==> src/rtl/fmc_read_responder.sv <==
// Read-side responder for the MCU parallel bus: synchronizes CS/RD_EN, decodes a
// 4-word window, returns a registered word with an output enable and a coherent counter snapshot.
module fmc_read_responder #(
    parameter logic [15:0] BASE_ADDR = 16'h0010,
    parameter logic [15:0] VERSION   = 16'h2307
) (
    input  logic        CLK,
    input  logic        RST_N,
    input  logic        CS,
    input  logic        RD_EN,
    input  logic [15:0] ADDR,
    input  logic [15:0] STATUS_IN,
    input  logic [31:0] CNT_IN,
    output logic [15:0] RD_DATA,
    output logic        RD_OE,
    output logic        RD_STROBE,
    output logic        RD_MISS
);

    localparam logic [1:0] ST_IDLE  = 2'd0;
    localparam logic [1:0] ST_SETUP = 2'd1;
    localparam logic [1:0] ST_DRIVE = 2'd2;

    logic        cs_meta_q, cs_sync_q;
    logic        rd_meta_q, rd_sync_q;
    logic [1:0]  state_q, state_d;
    logic [15:0] addr_q, addr_d;
    logic [31:0] snap_q, snap_d;
    logic [15:0] rd_data_q, rd_data_d;
    logic        rd_oe_q, rd_oe_d;
    logic        strobe_q, strobe_d;
    logic        miss_q, miss_d;

    logic        rd_req;
    logic [15:0] offset;
    logic        hit;

    assign rd_req = !cs_sync_q && rd_sync_q;
    // Wrapping subtraction: anything below BASE_ADDR lands far above 3.
    assign offset = addr_q - BASE_ADDR;
    assign hit    = (offset[15:2] == 14'd0);

    always_comb begin
        state_d   = state_q;
        addr_d    = addr_q;
        snap_d    = snap_q;
        rd_data_d = rd_data_q;
        rd_oe_d   = rd_oe_q;
        strobe_d  = 1'b0;
        miss_d    = 1'b0;
        case (state_q)
            ST_IDLE: begin
                if (rd_req) begin
                    state_d = ST_SETUP;
                    addr_d  = ADDR;
                end
            end
            ST_SETUP: begin
                if (rd_req) begin
                    state_d = ST_DRIVE;
                    if (hit) begin
                        rd_oe_d  = 1'b1;
                        strobe_d = 1'b1;
                        case (offset[1:0])
                            2'd0: rd_data_d = STATUS_IN;
                            2'd1: begin
                                rd_data_d = CNT_IN[15:0];
                                snap_d    = CNT_IN;
                            end
                            2'd2: rd_data_d = snap_q[31:16];
                            default: rd_data_d = VERSION;
                        endcase
                    end else begin
                        // Leave the bus undriven: another slave may own this address.
                        rd_data_d = 16'h0000;
                        miss_d    = 1'b1;
                    end
                end else begin
                    state_d = ST_IDLE;
                end
            end
            ST_DRIVE: begin
                if (!rd_req) begin
                    state_d = ST_IDLE;
                    rd_oe_d = 1'b0;
                end
            end
            default: begin
                state_d = ST_IDLE;
                rd_oe_d = 1'b0;
            end
        endcase
    end

    always_ff @(posedge CLK or negedge RST_N) begin
        if (!RST_N) begin
            cs_meta_q <= 1'b1;
            cs_sync_q <= 1'b1;
            rd_meta_q <= 1'b0;
            rd_sync_q <= 1'b0;
            state_q   <= ST_IDLE;
            addr_q    <= 16'h0000;
            snap_q    <= 32'h0000_0000;
            rd_data_q <= 16'h0000;
            rd_oe_q   <= 1'b0;
            strobe_q  <= 1'b0;
            miss_q    <= 1'b0;
        end else begin
            cs_meta_q <= CS;
            cs_sync_q <= cs_meta_q;
            rd_meta_q <= RD_EN;
            rd_sync_q <= rd_meta_q;
            state_q   <= state_d;
            addr_q    <= addr_d;
            snap_q    <= snap_d;
            rd_data_q <= rd_data_d;
            rd_oe_q   <= rd_oe_d;
            strobe_q  <= strobe_d;
            miss_q    <= miss_d;
        end
    end

    assign RD_DATA   = rd_data_q;
    assign RD_OE     = rd_oe_q;
    assign RD_STROBE = strobe_q;
    assign RD_MISS   = miss_q;

endmodule

==> config.mk <==
export PLATFORM = asap7
export DESIGN_NAME = fmc_read_responder
export DESIGN_NICKNAME = d
export VERILOG_FILES = /design/src/rtl/fmc_read_responder.sv
export SDC_FILE = /design/constraint.sdc
export NUM_CORES = 1
export LEC_CHECK = 0
export BUFFER_PORTS_ARGS = -buffer_cell BUFx2_ASAP7_75t_R
export CELL_PAD_IN_SITES_DETAIL_PLACEMENT = 0
export CELL_PAD_IN_SITES_GLOBAL_PLACEMENT = 1
export CORE_MARGIN = 1.2
export CORE_UTILIZATION = 38
export CORNER = TC
export DETAILED_ROUTE_END_ITERATION = 8
export GPL_TIMING_DRIVEN = 0
export PLACE_DENSITY = 0.75
export SYNTH_ARGS = -nofsm -noshare
export SYNTH_HDL_FRONTEND = slang
export SYNTH_SLANG_ARGS = --single-unit
==> constraint.sdc <==
# times in ps, capacitances in fF
create_clock -name CLK -period 216 [get_ports CLK]
set_input_delay 54 -clock CLK [delete_from_list [all_inputs] [get_ports CLK]]
set_output_delay 54 -clock CLK [all_outputs]
set_load 5 [all_outputs]
==> asap7_excerpts/config.mk <==
# From asap7/config.mk (excerpt)
# A value set with ?= is a default, which the design's own settings replace.
export DONT_USE_CELLS          = *x1p*_ASAP7* *xp*_ASAP7*
export DONT_USE_CELLS          += SDF* ICG*
export IO_PLACER_H             ?= M4
export IO_PLACER_V             ?= M5
export MIN_ROUTING_LAYER       ?= M2
export MIN_CLK_ROUTING_LAYER   ?= M4
export MAX_ROUTING_LAYER       ?= M7
==> asap7_excerpts/tech.lef <==
# From asap7/lef/asap7_tech_1x_201209.lef (excerpt)
LAYER M1
  TYPE ROUTING ;
  DIRECTION VERTICAL ;
  PITCH 0.036 ;
  WIDTH 0.018 ;
END M1
LAYER M2
  TYPE ROUTING ;
  DIRECTION HORIZONTAL ;
  WIDTH 0.018 ;
  PITCH 0.045 0.036 ;
END M2
LAYER M3
  TYPE ROUTING ;
  DIRECTION VERTICAL ;
  PITCH 0.036 ;
  WIDTH 0.018 ;
END M3
LAYER M4
  TYPE ROUTING ;
  DIRECTION HORIZONTAL ;
  PITCH 0.048 ;
  WIDTH 0.024 ;
END M4
LAYER M5
  TYPE ROUTING ;
  DIRECTION VERTICAL ;
  PITCH 0.048 ;
  WIDTH 0.024 ;
END M5
LAYER M6
  TYPE ROUTING ;
  DIRECTION HORIZONTAL ;
  PITCH 0.064 ;
  WIDTH 0.032 ;
END M6
LAYER M7
  TYPE ROUTING ;
  DIRECTION VERTICAL ;
  PITCH 0.064 ;
  WIDTH 0.032 ;
  TYPE ROUTING ;
  DIRECTION VERTICAL ;
END M7
# From asap7/lef/asap7sc7p5t_28_R_1x_220121a.lef (excerpt)
SITE asap7sc7p5t
  CLASS CORE ;
  SIZE 0.054 BY 0.270 ;
END asap7sc7p5t
==> asap7_excerpts/setRC.tcl <==
# From asap7/setRC.tcl (excerpt)
# Resistance in kohm and capacitance in fF, per um of wire. Final timing uses extracted values instead.
set_layer_rc -layer M2 -resistance 4.62311E-02 -capacitance 1.84542E-01
set_layer_rc -layer M3 -resistance 3.63251E-02 -capacitance 1.53955E-01
set_layer_rc -layer M4 -resistance 2.03083E-02 -capacitance 1.89434E-01
set_layer_rc -layer M5 -resistance 1.93005E-02 -capacitance 1.71593E-01
set_layer_rc -layer M6 -resistance 1.18619E-02 -capacitance 1.76146E-01
set_layer_rc -layer M7 -resistance 1.25311E-02 -capacitance 1.47030E-01
set_wire_rc -signal -resistance 3.23151E-02 -capacitance 1.73323E-01
set_wire_rc -clock -resistance 5.13971E-02 -capacitance 1.44549E-01
==> asap7_excerpts/cells.lib <==
/* Excerpt of the cell library that the flow read, with its values unchanged. It holds, for a
   selection of cell families, the type with the most instances after synthesis of the first run.
   Some cells of the worst setup path after layout of the first run are included. Some of that
   path's arcs have their delay table, with only the index points near the path's slews and loads.
   Where several tables fit an arc's edges, the slowest sets its delay; tables that set no delay on
   this path are left out. Units and nominal conditions, the same in each file, are given once.
   Everything else is left out. */
/* asap7/lib/NLDM/asap7sc7p5t_AO_RVT_TT_nldm_211120.lib.gz */
library (asap7sc7p5t_AO_RVT_TT_nldm_211120) {
  delay_model : table_lookup;
  capacitive_load_unit (1,ff);
  leakage_power_unit : "1pW";
  time_unit : "1ps";
  voltage_unit : "1V";
  input_threshold_pct_fall : 50;
  input_threshold_pct_rise : 50;
  nom_temperature : 25;
  nom_voltage : 0.7;
  output_threshold_pct_fall : 50;
  output_threshold_pct_rise : 50;
  slew_lower_threshold_pct_fall : 10;
  slew_lower_threshold_pct_rise : 10;
  slew_upper_threshold_pct_fall : 90;
  slew_upper_threshold_pct_rise : 90;
  operating_conditions (PVT_0P7V_25C) {
    process : 1;
    temperature : 25;
    voltage : 0.7;
  }
  lu_table_template (delay_template_7x7_x1) {
    variable_1 : input_net_transition;
    variable_2 : total_output_net_capacitance;
  }
  cell (AO21x1_ASAP7_75t_R) {
    area : 0.08748;
    leakage_power () {
      value : 121.333;
    }
    pin (Y) {
      direction : output;
      function : "(A1 * A2) + (B)";
      max_capacitance : 46.08;
      timing () {
        related_pin : "B";
        timing_sense : positive_unate;
        timing_type : combinational;
        when : "(!A1 * A2)";
        cell_fall (delay_template_7x7_x1) {
          index_1 ("10, 20");
          index_2 ("0.72, 1.44");
          values ( \
            "22.0584, 25.1099", \
            "24.6174, 27.6486" \
          );
        }
      }
    }
    pin (A1) {
      direction : input;
      capacitance : 0.556025;
      rise_capacitance : 0.556025;
      fall_capacitance : 0.547479;
    }
    pin (A2) {
      direction : input;
      capacitance : 0.57002;
      rise_capacitance : 0.57002;
      fall_capacitance : 0.56961;
    }
    pin (B) {
      direction : input;
      capacitance : 0.570737;
      rise_capacitance : 0.56451;
      fall_capacitance : 0.570737;
    }
  }
  cell (AO22x1_ASAP7_75t_R) {
    area : 0.13122;
    pin (Y) {
      direction : output;
      function : "(A1 * A2) + (B1 * B2)";
      max_capacitance : 46.08;
      timing () {
        related_pin : "B1";
        timing_sense : positive_unate;
        timing_type : combinational;
        when : "(!A1 * A2 * B2)";
        cell_fall (delay_template_7x7_x1) {
          index_1 ("5, 10, 20");
          index_2 ("0.72, 1.44");
          values ( \
            "24.7831, 28.0948", \
            "26.1323, 29.4411", \
            "29.4518, 32.7635" \
          );
        }
      }
    }
    pin (A1) {
      direction : input;
      capacitance : 0.373286;
      rise_capacitance : 0.373286;
      fall_capacitance : 0.372736;
    }
    pin (A2) {
      direction : input;
      capacitance : 0.408576;
      rise_capacitance : 0.404259;
      fall_capacitance : 0.408576;
    }
    pin (B1) {
      direction : input;
      capacitance : 0.396932;
      rise_capacitance : 0.396932;
      fall_capacitance : 0.391589;
    }
    pin (B2) {
      direction : input;
      capacitance : 0.423442;
      rise_capacitance : 0.423442;
      fall_capacitance : 0.423239;
    }
  }
  cell (AO22x2_ASAP7_75t_R) {
    area : 0.1458;
    pin (Y) {
      direction : output;
      function : "(A1 * A2) + (B1 * B2)";
      max_capacitance : 92.16;
      timing () {
        related_pin : "B2";
        timing_sense : positive_unate;
        timing_type : combinational;
        when : "(!A1 * A2 * B1)";
        cell_fall (delay_template_7x7_x1) {
          index_1 ("10, 20");
          index_2 ("1.44, 2.88");
          values ( \
            "26.7334, 30.2603", \
            "29.7953, 33.2919" \
          );
        }
      }
    }
    pin (A1) {
      direction : input;
      capacitance : 0.510194;
      rise_capacitance : 0.510194;
      fall_capacitance : 0.509148;
    }
    pin (A2) {
      direction : input;
      capacitance : 0.558678;
      rise_capacitance : 0.552116;
      fall_capacitance : 0.558678;
    }
    pin (B1) {
      direction : input;
      capacitance : 0.546109;
      rise_capacitance : 0.546109;
      fall_capacitance : 0.537744;
    }
    pin (B2) {
      direction : input;
      capacitance : 0.584891;
      rise_capacitance : 0.584861;
      fall_capacitance : 0.584891;
    }
  }
}
/* asap7/lib/NLDM/asap7sc7p5t_INVBUF_RVT_TT_nldm_220122.lib.gz */
library (asap7sc7p5t_INVBUF_RVT_TT_nldm_211120) {
  lu_table_template (delay_template_7x7_x1) {
    variable_1 : input_net_transition;
    variable_2 : total_output_net_capacitance;
  }
  cell (BUFx2_ASAP7_75t_R) {
    area : 0.0729;
    pin (Y) {
      direction : output;
      function : "A";
      max_capacitance : 92.16;
      timing () {
        related_pin : "A";
        timing_sense : positive_unate;
        timing_type : combinational;
        cell_rise (delay_template_7x7_x1) {
          index_1 ("10, 20, 40");
          index_2 ("5.76, 11.52");
          values ( \
            "28.3809, 39.8884", \
            "31.5351, 43.0399", \
            "37.1229, 48.6769" \
          );
        }
      }
    }
    pin (A) {
      direction : input;
      capacitance : 0.534279;
      rise_capacitance : 0.534279;
      fall_capacitance : 0.53423;
    }
  }
  cell (INVx1_ASAP7_75t_R) {
    area : 0.04374;
    leakage_power () {
      value : 51.1588;
    }
    pin (Y) {
      direction : output;
      function : "!A";
      max_capacitance : 46.08;
    }
    pin (A) {
      direction : input;
      capacitance : 0.619928;
      rise_capacitance : 0.619928;
      fall_capacitance : 0.619647;
    }
  }
}
/* asap7/lib/NLDM/asap7sc7p5t_SEQ_RVT_TT_nldm_220123.lib */
library (asap7sc7p5t_SEQ_RVT_TT_nldm_220123) {
  lu_table_template (delay_template_7x7) {
    variable_1 : input_net_transition;
    variable_2 : total_output_net_capacitance;
  }
  cell (DFFASRHQNx1_ASAP7_75t_R) {
    area : 0.37908;
    leakage_power () {
      value : 288.555;
    }
    pin (QN) {
      direction : output;
      function : "IQN";
      max_capacitance : 46.08;
      timing () {
        related_pin : "CLK";
        timing_sense : non_unate;
        timing_type : rising_edge;
        cell_rise (delay_template_7x7) {
          index_1 ("10, 20, 40");
          index_2 ("0.72, 1.44");
          values ( \
            "53.0107, 58.1956", \
            "56.3661, 61.5683", \
            "61.9452, 67.1315" \
          );
        }
      }
    }
    pin (CLK) {
      direction : input;
      capacitance : 0.462899;
      rise_capacitance : 0.462899;
      fall_capacitance : 0.461096;
    }
    pin (D) {
      direction : input;
      capacitance : 0.561679;
      rise_capacitance : 0.561679;
      fall_capacitance : 0.558755;
    }
    pin (RESETN) {
      direction : input;
      capacitance : 0.73979;
      rise_capacitance : 0.73979;
      fall_capacitance : 0.737324;
    }
    pin (SETN) {
      direction : input;
      capacitance : 1.07945;
      rise_capacitance : 1.07724;
      fall_capacitance : 1.07945;
    }
    ff (IQN,IQNN) {
      clear : "!SETN";
      clocked_on : "CLK";
      next_state : "!D";
      preset : "!RESETN";
    }
  }
}
/* asap7/lib/NLDM/asap7sc7p5t_SIMPLE_RVT_TT_nldm_211120.lib.gz */
library (asap7sc7p5t_SIMPLE_RVT_TT_nldm_211120) {
  lu_table_template (delay_template_7x7_x1) {
    variable_1 : input_net_transition;
    variable_2 : total_output_net_capacitance;
  }
  cell (NOR2x1_ASAP7_75t_R) {
    area : 0.08748;
    pin (Y) {
      direction : output;
      function : "(!A * !B)";
      max_capacitance : 46.08;
      timing () {
        related_pin : "A";
        timing_sense : negative_unate;
        timing_type : combinational;
        cell_fall (delay_template_7x7_x1) {
          index_1 ("40, 80");
          index_2 ("0.72, 1.44");
          values ( \
            "18.1092, 21.9899", \
            "24.4864, 29.4085" \
          );
        }
      }
    }
    pin (A) {
      direction : input;
      capacitance : 1.00136;
      rise_capacitance : 0.963743;
      fall_capacitance : 1.00136;
    }
    pin (B) {
      direction : input;
      capacitance : 1.01718;
      rise_capacitance : 1.01718;
      fall_capacitance : 1.01471;
    }
  }
}
* Word-level counts from Yosys, hierarchy flattened
Cells that the tools add are included.
** Word-level totals
- Register bits :: 73
- Input port bits :: 68
- Output and inout bits :: 19
** Cells by class
- Add/subtract/negate cells :: 1
- Equality and inequality tests :: 8
- Muxes and demuxes :: 16
- Bitwise gates (word level) :: 1
- Reductions and logical operators :: 10
** Operators with widths (count)
- $pmux 16 s3 :: 1
- $mux 16 :: 1
- $sub 16x5->16 const B :: 1
- $logic_not 14->1 :: 1
- $mux 1 :: 9
- $ne 2x2->1 const B :: 4
- $reduce_and 4->1 :: 2
- $mux 2 :: 3
- $pmux 2 s3 :: 1
- $reduce_and 2->1 :: 3
- $eq 2x1->1 const B :: 2
- $eq 2x2->1 const B :: 2
- $logic_not 2->1 :: 2
- $pmux 1 s3 :: 1
- $logic_and 1x1->1 :: 1
- $logic_not 1->1 :: 1
- $not 1->1 :: 1

* Longest topological paths before layout
Gate-level depths: netlist of the first run.
- Depth in word-level cells :: 5
- Gate-level depth with buffers :: 6
- Gate-level depth less buffers :: 4

* Least setup slack after synthesis of the first run
Ideal clock, no wire load.
- Path type :: flip-flop to flip-flop
- Start point :: register state_q[0]
- End point :: register rd_data_q[0], in the netlist RD_DATA[0]
- Setup time :: 19.0 ps
- Arrival time :: 230.3 ps
- Required time :: 197.0 ps
- Path slack :: -33.3 ps
- Cell stages (with the launch flop) :: 7
- Clock period less this slack :: 249.3 ps
- Cells stage by stage :: DFFASRHQNx1 > INVx1 > AND4x1 > AND3x1 > BUFx3 > BUFx6f > AO22x2
** Between the ends
- Cells in the longest elaborated chain, start to end :: 2
** Ends and longest elaborated chain
- from (decl) :: RTL line 26 : logic [1:0] state_q, state_d;
- from (signal assigned) :: RTL line 113 : state_q <= state_d;
- $eq 2x1->1 :: RTL line 51 : case (state_q)
- $reduce_and 2->1 (no line)
- to (signal assigned) :: RTL line 116 : rd_data_q <= rd_data_d;
- to (decl) :: RTL line 29 : logic [15:0] rd_data_q, rd_data_d;
Every way passes these cells.
A chain may end at the register's enable or synchronous reset.

* Worst setup path in the final report of the first run
- Start point :: register addr_q[1]
- End point :: register rd_data_q[6], in the netlist RD_DATA[6]
** Between the ends
- Cells in the longest elaborated chain, start to end :: 4
- Elaborated cells between the ends (all ways) :: 7
** Ends and longest elaborated chain
- from (decl) :: RTL line 27 : logic [15:0] addr_q, addr_d;
- from (signal assigned) :: RTL line 114 : addr_q <= addr_d;
- $sub 16x5->16 * :: RTL line 40 : assign offset = addr_q - BASE_ADDR;
- $eq 2x2->1 (tied with other cells) :: RTL line 64 : case (offset[1:0])
- $pmux 16 s3 :: RTL line 64
- $mux 16 * :: RTL line 61 : if (hit) begin
Mark *: on every way between the ends. The rest lies on a longest branch, timed or not.

* Use of the excerpt's cells after synthesis of the first run
** Instances and area
- DFFASRHQNx1 :: count 57, area 21.608 um2
- AO21x1 :: count 47, area 4.112 um2
- INVx1 :: count 44, area 1.925 um2
- NOR2x1 :: count 31, area 2.712 um2
- AO22x1 :: count 17, area 2.231 um2
- BUFx2 :: count 15, area 1.094 um2
- AO22x2 :: count 9, area 1.312 um2
- other types (17) :: count 51, area 5.788 um2
- all cells :: count 271, area 40.780 um2

* Worst setup path after layout of the first run, arc by arc
Extracted parasitics: loads include the wires, and delays are computed at the effective capacitance, not at the whole load.
** Launch
- Path type :: flip-flop to flip-flop
- Clock arrival at the launching flip-flop :: 60.3 ps
** Arc by arc
- DFFASRHQNx1 :: timing arc CLK->QN, transitions rise->rise, wire delay to the input 0.0 ps, slew at the input 29.6 ps, load capacitance 0.55 fF, arc delay 57.8 ps
- BUFx2 :: timing arc A->Y, transitions rise->rise, wire delay to the input 0.0 ps, slew at the input 17.0 ps, load capacitance 7.16 fF, arc delay 33.0 ps
- BUFx2 :: timing arc A->Y, transitions rise->rise, wire delay to the input 0.8 ps, slew at the input 36.4 ps, load capacitance 10.87 fF, arc delay 45.7 ps
- NOR2x1 :: timing arc A->Y, transitions rise->fall, wire delay to the input 1.6 ps, slew at the input 54.2 ps, load capacitance 0.69 fF, arc delay 20.2 ps
- AO21x1 :: timing arc B->Y, transitions fall->fall, wire delay to the input 0.1 ps, slew at the input 19.5 ps, load capacitance 0.59 fF, arc delay 23.9 ps
- AO22x1 :: timing arc B1->Y, transitions fall->fall, wire delay to the input 0.1 ps, slew at the input 9.4 ps, load capacitance 0.66 fF, arc delay 25.7 ps
- AO22x2 :: timing arc B2->Y, transitions fall->fall, wire delay to the input 0.0 ps, slew at the input 10.8 ps, load capacitance 0.58 fF, arc delay 24.9 ps
** At the end point
- Arrival time :: 294.0 ps
- Required time :: 273.0 ps
- Path slack :: -21.0 ps

==> summary.log, run 1 <==
INFO  outcome        run_status=complete, but fails checks
INFO  outcome        violated_checks=setup timing
INFO  drt            route.antenna.remaining_nets=0
INFO  setup_path     reg2reg_depth=6
INFO  grt            track_usage=0.0673
INFO  hold_path      worst_hold_path.endpoint=addr_q[12]
INFO  grt            grt_pass1_vias=3177
INFO  synthesis      ys_top_cells_by_count=57 x DFFASRHQNx1_ASAP7_75t_R, 47 x AO21x1_ASAP7_75t_R, 44 x INVx1_ASAP7_75t_R
INFO  clock_network  cts_tree=built
INFO  power          total_leakage_power=49.2nW
INFO  synthesis      ys_warn_count=1
INFO  synthesis      synthArstFlopShare=1.00
INFO  drt            amount_of_wire_on_m3_after_detailed_routing=410um
INFO  clock_network  cts_num_sinks=57
INFO  drt            initialDrtViolationCount=41
INFO  placement      place.detailed.hpwl=685um
INFO  drt            detail_route.first_pass.iterations=4
INFO  synthesis      ys_top_cells_by_area=DFFASRHQNx1_ASAP7_75t_R 53%, AO21x1_ASAP7_75t_R 10%, NOR2x1_ASAP7_75t_R 6.6%, AO22x1_ASAP7_75t_R 5.5%, INVx1_ASAP7_75t_R 4.7%
INFO  timing         unrepaired_setup_endpoints_after_global_routing=true
INFO  floorplan      core_region_area=103um2
INFO  synthesis      seq_area_frac_synth=0.530
INFO  drt            routed_wire_per_std_cell=1.61um
INFO  synthesis      synth-main-ff-cell=DFFASRHQNx1_ASAP7_75t_R
INFO  drt            detailroute.wirelength.m4=71um
INFO  final_layout   ratio_of_cells_with_drive_above_1_in_the_final_layout=0.444
INFO  drt            detail_route.wirelength.m2=354um
INFO  setup_path     cp.arrival=294ps
INFO  setup_path     critPathBufInv=2
INFO  timing         timing.final.setup_violations=34
INFO  timing         slew_viol_final=0
INFO  placement      port-buffer-count=86
INFO  synthesis      synth_area=40.8um2
INFO  power          peakVddDrop=3.17mV
INFO  timing         clock-skew-final=5.56ps
INFO  setup_path     endpoint_kind=flop
INFO  final_layout   nNetsFinal=547
INFO  synthesis      yosysTopAreaCellShare=0.530
INFO  timing         post-route-worst-setup-slack=-21.0ps
INFO  placement      gp_congestion=0.510
INFO  hold_path      min_path_type=input port to flop
INFO  flow_run       max-cap-violations=0
INFO  setup_path     cp_cell_sequence=BUFx2 > BUFx2 > NOR2x1 > AO21x1 > AO22x1 > AO22x2
INFO  synthesis      synth_area_leader_cell=DFFASRHQNx1_ASAP7_75t_R
INFO  setup_path     setup.worst_path.class=flop to flop
INFO  floorplan      initial_core_util=0.396
INFO  drt            avgViaCountPerCell=5.66
INFO  clock_network  clk_root_buffer_cell=BUFx2_ASAP7_75t_R
INFO  setup_path     r2r_setup_slk=-21ps
INFO  final_layout   antenna_cells_inserted=0
INFO  clock_network  clockBufferDepth=2
INFO  timing         slew_headroom=0.209
INFO  grt            grt-ovfl-total=0
INFO  floorplan      fp.dieH=12.8um
INFO  timing         actual_slew_at_the_worst_max_slew_pin=253ps
INFO  floorplan      die-area=163um2
INFO  hold_path      hold_depth=2
INFO  grt            grt_start_max_net_pins=58
INFO  power          power.density=10500nW/um2
INFO  setup_path     slowest_stage=DFFASRHQNx1_ASAP7_75t_R
INFO  synthesis      syn_area_per_cell=0.150um2
INFO  setup_path     rr_endpoint=RD_DATA[6]
INFO  grt            grt_pass1_wl=1400um
INFO  synthesis      post-synth-top-count-cell=DFFASRHQNx1_ASAP7_75t_R
INFO  timing         finalHoldViolCount=0
INFO  synthesis      synth.lib_cells_used.distinct=24
INFO  setup_path     path_delay_family=buffers and inverters
INFO  drt            dr_total_vias=3158
INFO  clock_network  cts_buffers=9
INFO  final_layout   area_delta_synth_final=45.9%
INFO  timing         fmax=4220MHz
INFO  timing         min_period=237ps
INFO  clock_network  htreeDepth=3
INFO  hold_path      hold_start=ADDR[12]
INFO  floorplan      core.rowCount=37
INFO  setup_path     critPathRequiredTime=273ps
INFO  setup_path     r2r-start=addr_q[1]
INFO  drt            post-route-drc-count=0
INFO  timing         setup_tns=-617ps
INFO  synthesis      ys_seq_elements=57
INFO  timing         fin_crit_sh=1.10
INFO  floorplan      ios=87
INFO  setup_path     crit_path_start_kind=flop
INFO  power          sum_of_internal_switching_and_leakage_power=0.626mW
INFO  setup_path     crit_path_max_incr_delay=58ps
INFO  drt            highest-signal-layer=M5
INFO  clock_network  worst_setup_hold_path_clk_slew=30ps
INFO  synthesis      synthCells=271
INFO  setup_path     cpMostUsedCell=BUFx2_ASAP7_75t_R
INFO  drt            postRouteWirelength=897um
INFO  floorplan      die_w=12.8um
INFO  setup_path     cp_max_fo=10
INFO  clock_network  clock_latency=61ps
[placed cells by master (no fill, tap or decap), types with 3 or more instances in the layout]
| master | n |
|---|---|
| INVx2_ASAP7_75t_R | 3 |
| AO22x1_ASAP7_75t_R | 10 |
| BUFx6f_ASAP7_75t_R | 8 |
| NAND2x1_ASAP7_75t_R | 4 |
| OA22x2_ASAP7_75t_R | 6 |
| AO21x1_ASAP7_75t_R | 47 |
| OA21x2_ASAP7_75t_R | 3 |
| AO22x2_ASAP7_75t_R | 16 |
| AND4x1_ASAP7_75t_R | 3 |
| NOR2x1_ASAP7_75t_R | 28 |
| TIEHIx1_ASAP7_75t_R | 57 |
| INVx1_ASAP7_75t_R | 42 |
| BUFx3_ASAP7_75t_R | 70 |
| DFFASRHQNx1_ASAP7_75t_R | 57 |
| AND3x1_ASAP7_75t_R | 3 |
| AND5x1_ASAP7_75t_R | 16 |
| BUFx2_ASAP7_75t_R | 90 |
| NOR2x2_ASAP7_75t_R | 3 |
[where the power goes]
part	switching (mW)	leakage [nW]	internal (mW)
combinational	0.0835	38.8	0.0908
clock	0.109	1.75	0.111
sequential	0.0126	8.65	0.219
total	0.205	49.2	0.421
[cells by family (layout without fill, tap and decap cells)]
family | count (synthesis) | count (layout) | share of synthesized area
DFF | 57 | 57 | 0.530
AOI/OAI and AO/OA | 82 | 82 | 0.217
and+or+nand+nor | 67 | 67 | 0.164
other | 1 | 57 | 0.00107
xor gates and xnor gates | 1 | 1 | 0.00393
buffers and inverters | 63 | 220 | 0.0847
[area by class of cell]
| cell class | instances | area [um2] |
|---|---|---|
| Buffer | 18 | 2.08 |
| Clock buffer | 15 | 1.46 |
| Clock inverter | 1 | 0.0729 |
| Fill cell | 621 | 43.5 |
| Inverter | 45 | 2.01 |
| Multi-Input combinational cell | 150 | 16.1 |
| Sequential cell | 57 | 21.6 |
| Tap cell | 74 | 2.16 |
| Tie cell | 57 | 2.49 |
| Timing Repair Buffer | 141 | 11.5 |
[timing repair]
item / 4_1_cts / 5_1_grt
gates resized for setup: 40 / 14
pin swaps: 6 / 3
hold buffers: 2 / 0
hold endpoints to repair: 2 / 0
cloned: 1 / 1
setup buffers: 37 / 14
setup endpoints to repair: 70 / 69
[stage by stage]
step	cell area (um2)	setup WS, ps	utilization	hold WS [ps]	instances
after CTS	57.7	-21.5	0.560	5.11	543
final	59.5	-21.0	0.578	8.07	558
after global routing	59.5	-29.2	0.578	1.56	558
after global placement	51.7	-46.9	0.502	46.8	487
after floorplan	43.3	-26.1	-	27.3	327
after detailed placement	51.7	-48.8	0.502	47.4	487
[registers in the layout, indices dropped and copies added (netlist names)]
name	cells
RD_DATA	16
RD_MISS	1
RD_OE	1
RD_STROBE	1
addr_q	16
cs_meta_q	1
cs_sync_q	1
rd_meta_q	1
rd_sync_q	1
snap_q	16
state_q	2
[layer usage]
metal  vias to the layer above  GRT usage
M6                           0          0
M7                           -          0
M1                        1296          -
M2                        1634      0.141
M5                           0     0.0381
M3                         178      0.131
M4                          50     0.0220
[how the worst max path moves through the flow]
stage                     startpoint          to  slack [ps]  depth (start not counted)
after floorplan           state_q[0]  RD_DATA[0]         -26                          6
after global placement    state_q[1]  snap_q[19]         -47                          5
after detailed placement  state_q[1]  snap_q[27]         -49                          5
after CTS                  cs_sync_q  snap_q[28]         -22                          5
after global routing      state_q[1]  RD_DATA[0]         -29                          6
final                      addr_q[1]  RD_DATA[6]         -21                          6
Note: power is estimated with default switching activity, not from simulation.
==> run 2: changes to the inputs <==
CORE_UTILIZATION = 42   (was 38)
PLACE_DENSITY = 0.78   (was 0.75)
clock period = 250 ps   (was 216 ps; I/O delays follow)
==> summary.log, run 2 (synthesis gave the netlist of run 1 again) <==
INFO  drt            postRouteWirelength=847um
INFO  grt            track_usage=0.0693
INFO  setup_path     cp_max_fo=10
INFO  setup_path     r2r_setup_slk=8ps
INFO  placement      numPlacedInstances=483
INFO  final_layout   layout.filler_cells=559
INFO  clock_network  worst_setup_hold_path_clk_slew=28ps
INFO  clock_network  clockBufferDepth=2
INFO  placement      port-buffer-count=86
INFO  clock_network  cts_buffers=9
INFO  drt            initialDrtViolationCount=40
INFO  power          power.share.combinational=0.258
INFO  power          total_leakage_power=40.0nW
INFO  final_layout   final-instance-count-excl-fill=523
INFO  drt            route.antenna.remaining_nets=0
INFO  final_layout   layout.core_utilization=0.601
INFO  timing         finalHoldViolCount=0
INFO  setup_path     setup.worst_path.class=flop to flop
INFO  final_layout   finish.instance_area=55.5um2
INFO  grt            groute.layer.m2.usage=0.151
INFO  timing         unrepaired_setup_endpoints_after_global_routing=false
INFO  drt            post-route-drc-count=0
INFO  final_layout   ratio_of_cells_with_drive_above_1_in_the_final_layout=0.382
INFO  final_layout   antenna_cells_inserted=0
INFO  grt            grt_start_max_net_pins=58
INFO  floorplan      die_w=12.3um
INFO  power          share_seq_of_total_power=0.375
INFO  clock_network  clk_root_buffer_cell=BUFx2_ASAP7_75t_R
INFO  flow_run       max-cap-violations=0
INFO  setup_path     cp_cell_sequence=AND4x1 > AND2x4 > AND3x1 > BUFx6f > BUFx6f > AO22x2
INFO  grt            top_usage_layer=M2
INFO  setup_path     endpoint_kind=flop
INFO  timing         slew_viol_final=0
INFO  setup_path     cpMostUsedCell=BUFx6f_ASAP7_75t_R
INFO  final_layout   final-seq-area=21.6um2
INFO  setup_path     crit_path_start_kind=flop
INFO  power          peakVddDrop=2.79mV
INFO  final_layout   nNetsFinal=517
INFO  power          power.density=9610nW/um2
INFO  timing         slew_headroom=0.228
INFO  setup_path     slowest_stage=DFFASRHQNx1_ASAP7_75t_R
INFO  floorplan      core_region_area=92.4um2
INFO  grt            grt_pass1_vias=2928
INFO  final_layout   layout.cells.most_common=BUFx2_ASAP7_75t_R
INFO  drt            detail_route.first_pass.iterations=4
INFO  grt            grt-ovfl-total=0
INFO  timing         min_period=242ps
INFO  timing         timing.final.setup_violations=0
INFO  clock_network  cts_num_sinks=57
INFO  power          power.share.clock=0.367
INFO  setup_path     critPathRequiredTime=293ps
INFO  floorplan      initial_core_util=0.442
INFO  power          intPower=0.360mW
INFO  placement      gp_congestion=0.532
INFO  floorplan      die-area=150um2
INFO  setup_path     crit_path_max_incr_delay=65ps
INFO  power          power.switching=0.174mW
INFO  hold_path      min_path_type=input port to flop
INFO  timing         fin_crit_sh=0.968
INFO  drt            routed_wire_per_std_cell=1.62um
INFO  clock_network  cts_tree=built
INFO  outcome        run_status=complete, no violations
INFO  power          swShare=0.326
INFO  final_layout   multi_input_comb_area=15.8um2
INFO  floorplan      core.rowCount=35
INFO  clock_network  htreeDepth=3
INFO  grt            grt_use_m4=0.0237
INFO  setup_path     cp.arrival=285ps
INFO  grt            m3_layer_usage_reported_by_global_route=0.135
INFO  floorplan      fp.dieH=12.3um
INFO  timing         clock-skew-final=6.23ps
INFO  final_layout   most-common-layout-cells=109 x BUFx2_ASAP7_75t_R, 57 x DFFASRHQNx1_ASAP7_75t_R, 57 x TIEHIx1_ASAP7_75t_R
INFO  placement      place.detailed.hpwl=671um
INFO  drt            dr_total_vias=3022
INFO  floorplan      ios=87
INFO  grt            grt_pass1_wl=1320um
INFO  timing         fmax=4130MHz
INFO  clock_network  clock_latency=60ps
INFO  placement      place_area=51.5um2
INFO  timing         actual_slew_at_the_worst_max_slew_pin=247ps
INFO  timing         worst_hold_slack=15.7ps
INFO  power          sum_of_internal_switching_and_leakage_power=0.534mW
INFO  final_layout   area_delta_synth_final=36.2%
INFO  drt            avgViaCountPerCell=5.78
-- run 2: through the flow --
stage,setup slack (ps),setup TNS [ps]
6_report,8.12,0
5_1_grt,1.25,0
4_1_cts,2.37,0
3_5_place_dp,-22.6,-388
3_3_place_gp,-17.9,-276
2_1_floorplan,0.738,0
-- run 2: final timing paths --
check / startpoint / to / cells past startpoint
setup reg to reg: addr_q[12] / RD_DATA[1] / 6
max in group asynchronous: RST_N / cs_sync_q / 1
hold reg to reg: cs_meta_q / cs_sync_q / 1
min in group asynchronous: RST_N / RD_DATA[10] / 1
setup / recovery: addr_q[12] / RD_DATA[1] / 6
hold / removal: CS / cs_meta_q / 2
-- run 2: critical path, delay by kind of cell, from the launching register on --
kind	cells	cell delay (ps)
AOI/OAI and AO/OA	1	21
and+or+nand+nor	3	97
buffers and inverters	2	40
DFF	1	65
-- run 2: power groups by stage --
stage               logic, mW  clock network (mW)  registers (mW)
detailed placement      0.120                   0           0.208
floorplan              0.0887                   0           0.206
CTS                     0.131               0.198           0.201
global route            0.145               0.208           0.201
global placement        0.120                   0           0.208
finish                  0.138               0.196           0.200
-- run 2: cell type report --
class / count / share of cell area
inverter: 45 / 0.0360
clock buffer: 14 / 0.0268
timing repair buffer: 111 / 0.153
multi-input combinational: 150 / 0.284
sequential: 57 / 0.389
buffer: 18 / 0.0286
tie: 57 / 0.0449
clock inverter: 1 / 0.00131
tap: 70 / 0.0368
-- run 2: what timing repair did --
action,CTS,global route
pin swaps,2,4
gates cloned,0,0
hold buffers,2,0
setup buffers,12,11
endpoints found under the setup margin,28,28
hold endpoints to repair,2,0
gates resized for setup,5,4
-- run 2: per-layer routing --
layer / share of wire / routed length [um]
M7: 0 / 0
M6: 0 / 0
M5: 0.054 / 46
M4: 0.087 / 74
M3: 0.46 / 386
M2: 0.40 / 339
==> run 3: changes to the inputs <==
ABC_AREA = 1   (was default)
CORE_UTILIZATION = 43   (was 42)
RECOVER_POWER = 25   (was default)
==> summary.log, run 3 <==
INFO  clock_network  clock_latency=63ps
INFO  synthesis      ys_top_cells_by_count=57 x DFFASRHQNx1_ASAP7_75t_R, 49 x INVx1_ASAP7_75t_R, 24 x NOR2x1_ASAP7_75t_R, 24 x OAI21x1_ASAP7_75t_R, 23 x NAND2x1_ASAP7_75t_R
INFO  grt            grt_start_max_net_pins=58
INFO  synthesis      seq_area_frac_synth=0.463
INFO  timing         worst_hold_slack=11.9ps
INFO  timing         fmax=3980MHz
INFO  outcome        run_status=complete, but fails checks
INFO  setup_path     crit_path_start_kind=flop
INFO  synthesis      ys_seq_elements=57
INFO  floorplan      fp.dieH=12.8um
INFO  synthesis      synth_area_leader_cell=DFFASRHQNx1_ASAP7_75t_R
INFO  synthesis      synthCells=315
INFO  power          intPower=0.420mW
INFO  power          share_seq_of_total_power=0.366
INFO  timing         slew_headroom=0.177
INFO  timing         finalHoldViolCount=0
INFO  drt            dr_total_vias=3342
INFO  setup_path     setup.worst_path.class=flop to flop
INFO  clock_network  cts_num_sinks=57
INFO  floorplan      die-area=164um2
INFO  drt            post-route-drc-count=0
INFO  synthesis      synth.lib_cells_used.distinct=29
INFO  timing         unrepaired_setup_endpoints_after_global_routing=true
INFO  final_layout   layout.cells.most_common=BUFx2_ASAP7_75t_R
INFO  timing         fin_crit_sh=1.00
INFO  grt            grt_pass1_vias=3247
INFO  timing         post-route-worst-setup-slack=-1.08ps
INFO  power          power.share.combinational=0.340
INFO  flow_run       max-cap-violations=0
INFO  synthesis      syn_area_per_cell=0.148um2
INFO  setup_path     cp.arrival=295ps
INFO  synthesis      ys_warn_count=1
INFO  final_layout   area_delta_synth_final=32.0%
INFO  timing         slew_viol_final=0
INFO  floorplan      initial_core_util=0.439
INFO  hold_path      min_path_type=input port to flop
INFO  power          total_leakage_power=47.5nW
INFO  grt            grt-ovfl-total=0
INFO  setup_path     endpoint_kind=flop
INFO  synthesis      post-synth-top-count-cell=DFFASRHQNx1_ASAP7_75t_R
INFO  grt            grt_pass1_wl=1550um
INFO  timing         clock-skew-final=6.11ps
INFO  timing         timing.final.setup_violations=12
INFO  clock_network  clockBufferDepth=2
INFO  drt            avgViaCountPerCell=5.84
INFO  power          swShare=0.364
INFO  placement      gp_congestion=0.566
INFO  floorplan      core.rowCount=38
INFO  clock_network  htreeDepth=3
INFO  drt            routed_wire_per_std_cell=1.72um
INFO  drt            route.antenna.remaining_nets=0
INFO  clock_network  clk_root_buffer_cell=BUFx2_ASAP7_75t_R
INFO  synthesis      synthArstFlopShare=1.00
INFO  power          power.density=10700nW/um2
INFO  drt            detail_route.first_pass.iterations=3
INFO  final_layout   most-common-layout-cells=104 x BUFx2_ASAP7_75t_R, 57 x DFFASRHQNx1_ASAP7_75t_R, 57 x TIEHIx1_ASAP7_75t_R
INFO  setup_path     cp_max_fo=5
INFO  synthesis      yosysTopAreaCellShare=0.463
INFO  power          peakVddDrop=5.02mV
INFO  final_layout   ratio_of_cells_with_drive_above_1_in_the_final_layout=0.385
INFO  final_layout   nNetsFinal=559
INFO  timing         actual_slew_at_the_worst_max_slew_pin=263ps
INFO  outcome        violated_checks=setup timing
INFO  placement      port-buffer-count=86
INFO  synthesis      synth-main-ff-cell=DFFASRHQNx1_ASAP7_75t_R
INFO  synthesis      ys_top_cells_by_area=DFFASRHQNx1_ASAP7_75t_R 46%, OAI21x1_ASAP7_75t_R 6.0%, NAND3x1_ASAP7_75t_R 5.5%, NAND2x2_ASAP7_75t_R 5.3%, INVx1_ASAP7_75t_R 4.6%
INFO  synthesis      synth_area=46.7um2
INFO  power          power.switching=0.240mW
INFO  clock_network  cts_tree=built
INFO  timing         min_period=251ps
INFO  setup_path     critPathRequiredTime=294ps
INFO  final_layout   antenna_cells_inserted=0
INFO  floorplan      die_w=12.8um
INFO  placement      place.detailed.hpwl=756um
INFO  clock_network  cts_buffers=9
INFO  drt            initialDrtViolationCount=69
INFO  clock_network  worst_setup_hold_path_clk_slew=32ps
INFO  floorplan      ios=87
INFO  power          sum_of_internal_switching_and_leakage_power=0.660mW
INFO  power          power.share.clock=0.294
INFO  drt            postRouteWirelength=984um
INFO  grt            track_usage=0.0753
INFO  floorplan      core_region_area=106um2
run 3: cell count changes in the layout (fill, tap and decap cells not counted), sizes merged, moves of 4 or more:
cell | previous run | this run
NAND2 | 4 | 40
AO21 | 47 | 17
OAI21 | 0 | 24
AO22 | 26 | 7
NAND3 | 0 | 17
AND5 | 17 | 1
AND3 | 3 | 16
OR3 | 0 | 13
INV | 46 | 57
OA211 | 0 | 6
OA22 | 6 | 0
NOR2 | 31 | 26
OA21 | 3 | 7
run 3: stage by stage:
step	util	setup TNS, ps	setup WS, ps	area [um2]	cells
final	0.579	-5.61	-1.08	61.6	572
after global routing	0.579	-169	-12.3	61.6	572
after CTS	0.574	-1.76	-0.970	61.1	567
after detailed placement	0.542	-142	-11.0	57.6	533
after global placement	0.542	-120	-9.35	57.6	533
after floorplan	-	0	7.44	49.1	371
run 3: repair_timing:
action | CTS | global route
endpoints found under the setup margin | 19 | 18
cloned | 0 | 1
pin swaps | 4 | 14
endpoints found under the hold margin | 2 | 0
gates resized for setup | 3 | 7
hold buffers | 2 | 0
setup buffers | 16 | 4
run 3: cell families after synthesis:
group / synth area share
AO/OA/AOI/OAI: 0.167
buffers and inverters: 0.0915
flip-flops: 0.463
other: 0.000937
AND/OR/NAND/NOR: 0.278
run 3: final cells by class:
type | count | area (um2)
buffer | 18 | 1.95
clock buffer | 13 | 1.31
clock inverter | 3 | 0.248
fill | 621 | 44.7
inverter | 54 | 2.51
multi-input combinational | 185 | 20.8
sequential | 57 | 21.6
tap | 76 | 2.22
tie | 57 | 2.49
timing repair buffer | 109 | 8.54
run 3: power groups by stage:
stage                     clock (mW)  combinational, mW  sequential [mW]
final                          0.194              0.225            0.241
after global routing           0.206              0.236            0.242
after CTS                      0.198              0.222            0.241
after detailed placement           0              0.205            0.250
after global placement             0              0.204            0.250
after floorplan                    0              0.159            0.248
run 3: worst max-delay path: stages (launching register included):
cell and delay, ps:
DFFASRHQNx1_ASAP7_75t_R 71, NAND2x1_ASAP7_75t_R 22, NOR2x1_ASAP7_75t_R 21, NAND2x2_ASAP7_75t_R 20, NOR3x2_ASAP7_75t_R 24, INVx3_ASAP7_75t_R 20, BUFx6f_ASAP7_75t_R 23, OAI21x1_ASAP7_75t_R 14
NAND2x2_ASAP7_75t_R 12
run 3: worst paths after layout:
check,startpoint,endpoint,slack (ps),cells after the start
max,addr_q[7],snap_q[21],-1,8
min,CS,cs_meta_q,12,2
max reg2reg,addr_q[7],snap_q[21],-1,8
min reg2reg,cs_meta_q,cs_sync_q,46,1
max in group asynchronous,RST_N,cs_sync_q,91,1
min in group asynchronous,RST_N,RD_DATA[7],43,1
run 3: layer usage:
layer  global-route usage  part of all wire  routed length, um  up-vias
M1                      -                 -                  -     1307
M6                      0                 0                  0        0
M5                 0.0454             0.071                 70        0
M4                 0.0220             0.088                 87       59
M2                  0.175              0.40                393     1782
M7                      0                 0                  0        -
M3                  0.132              0.44                433      194
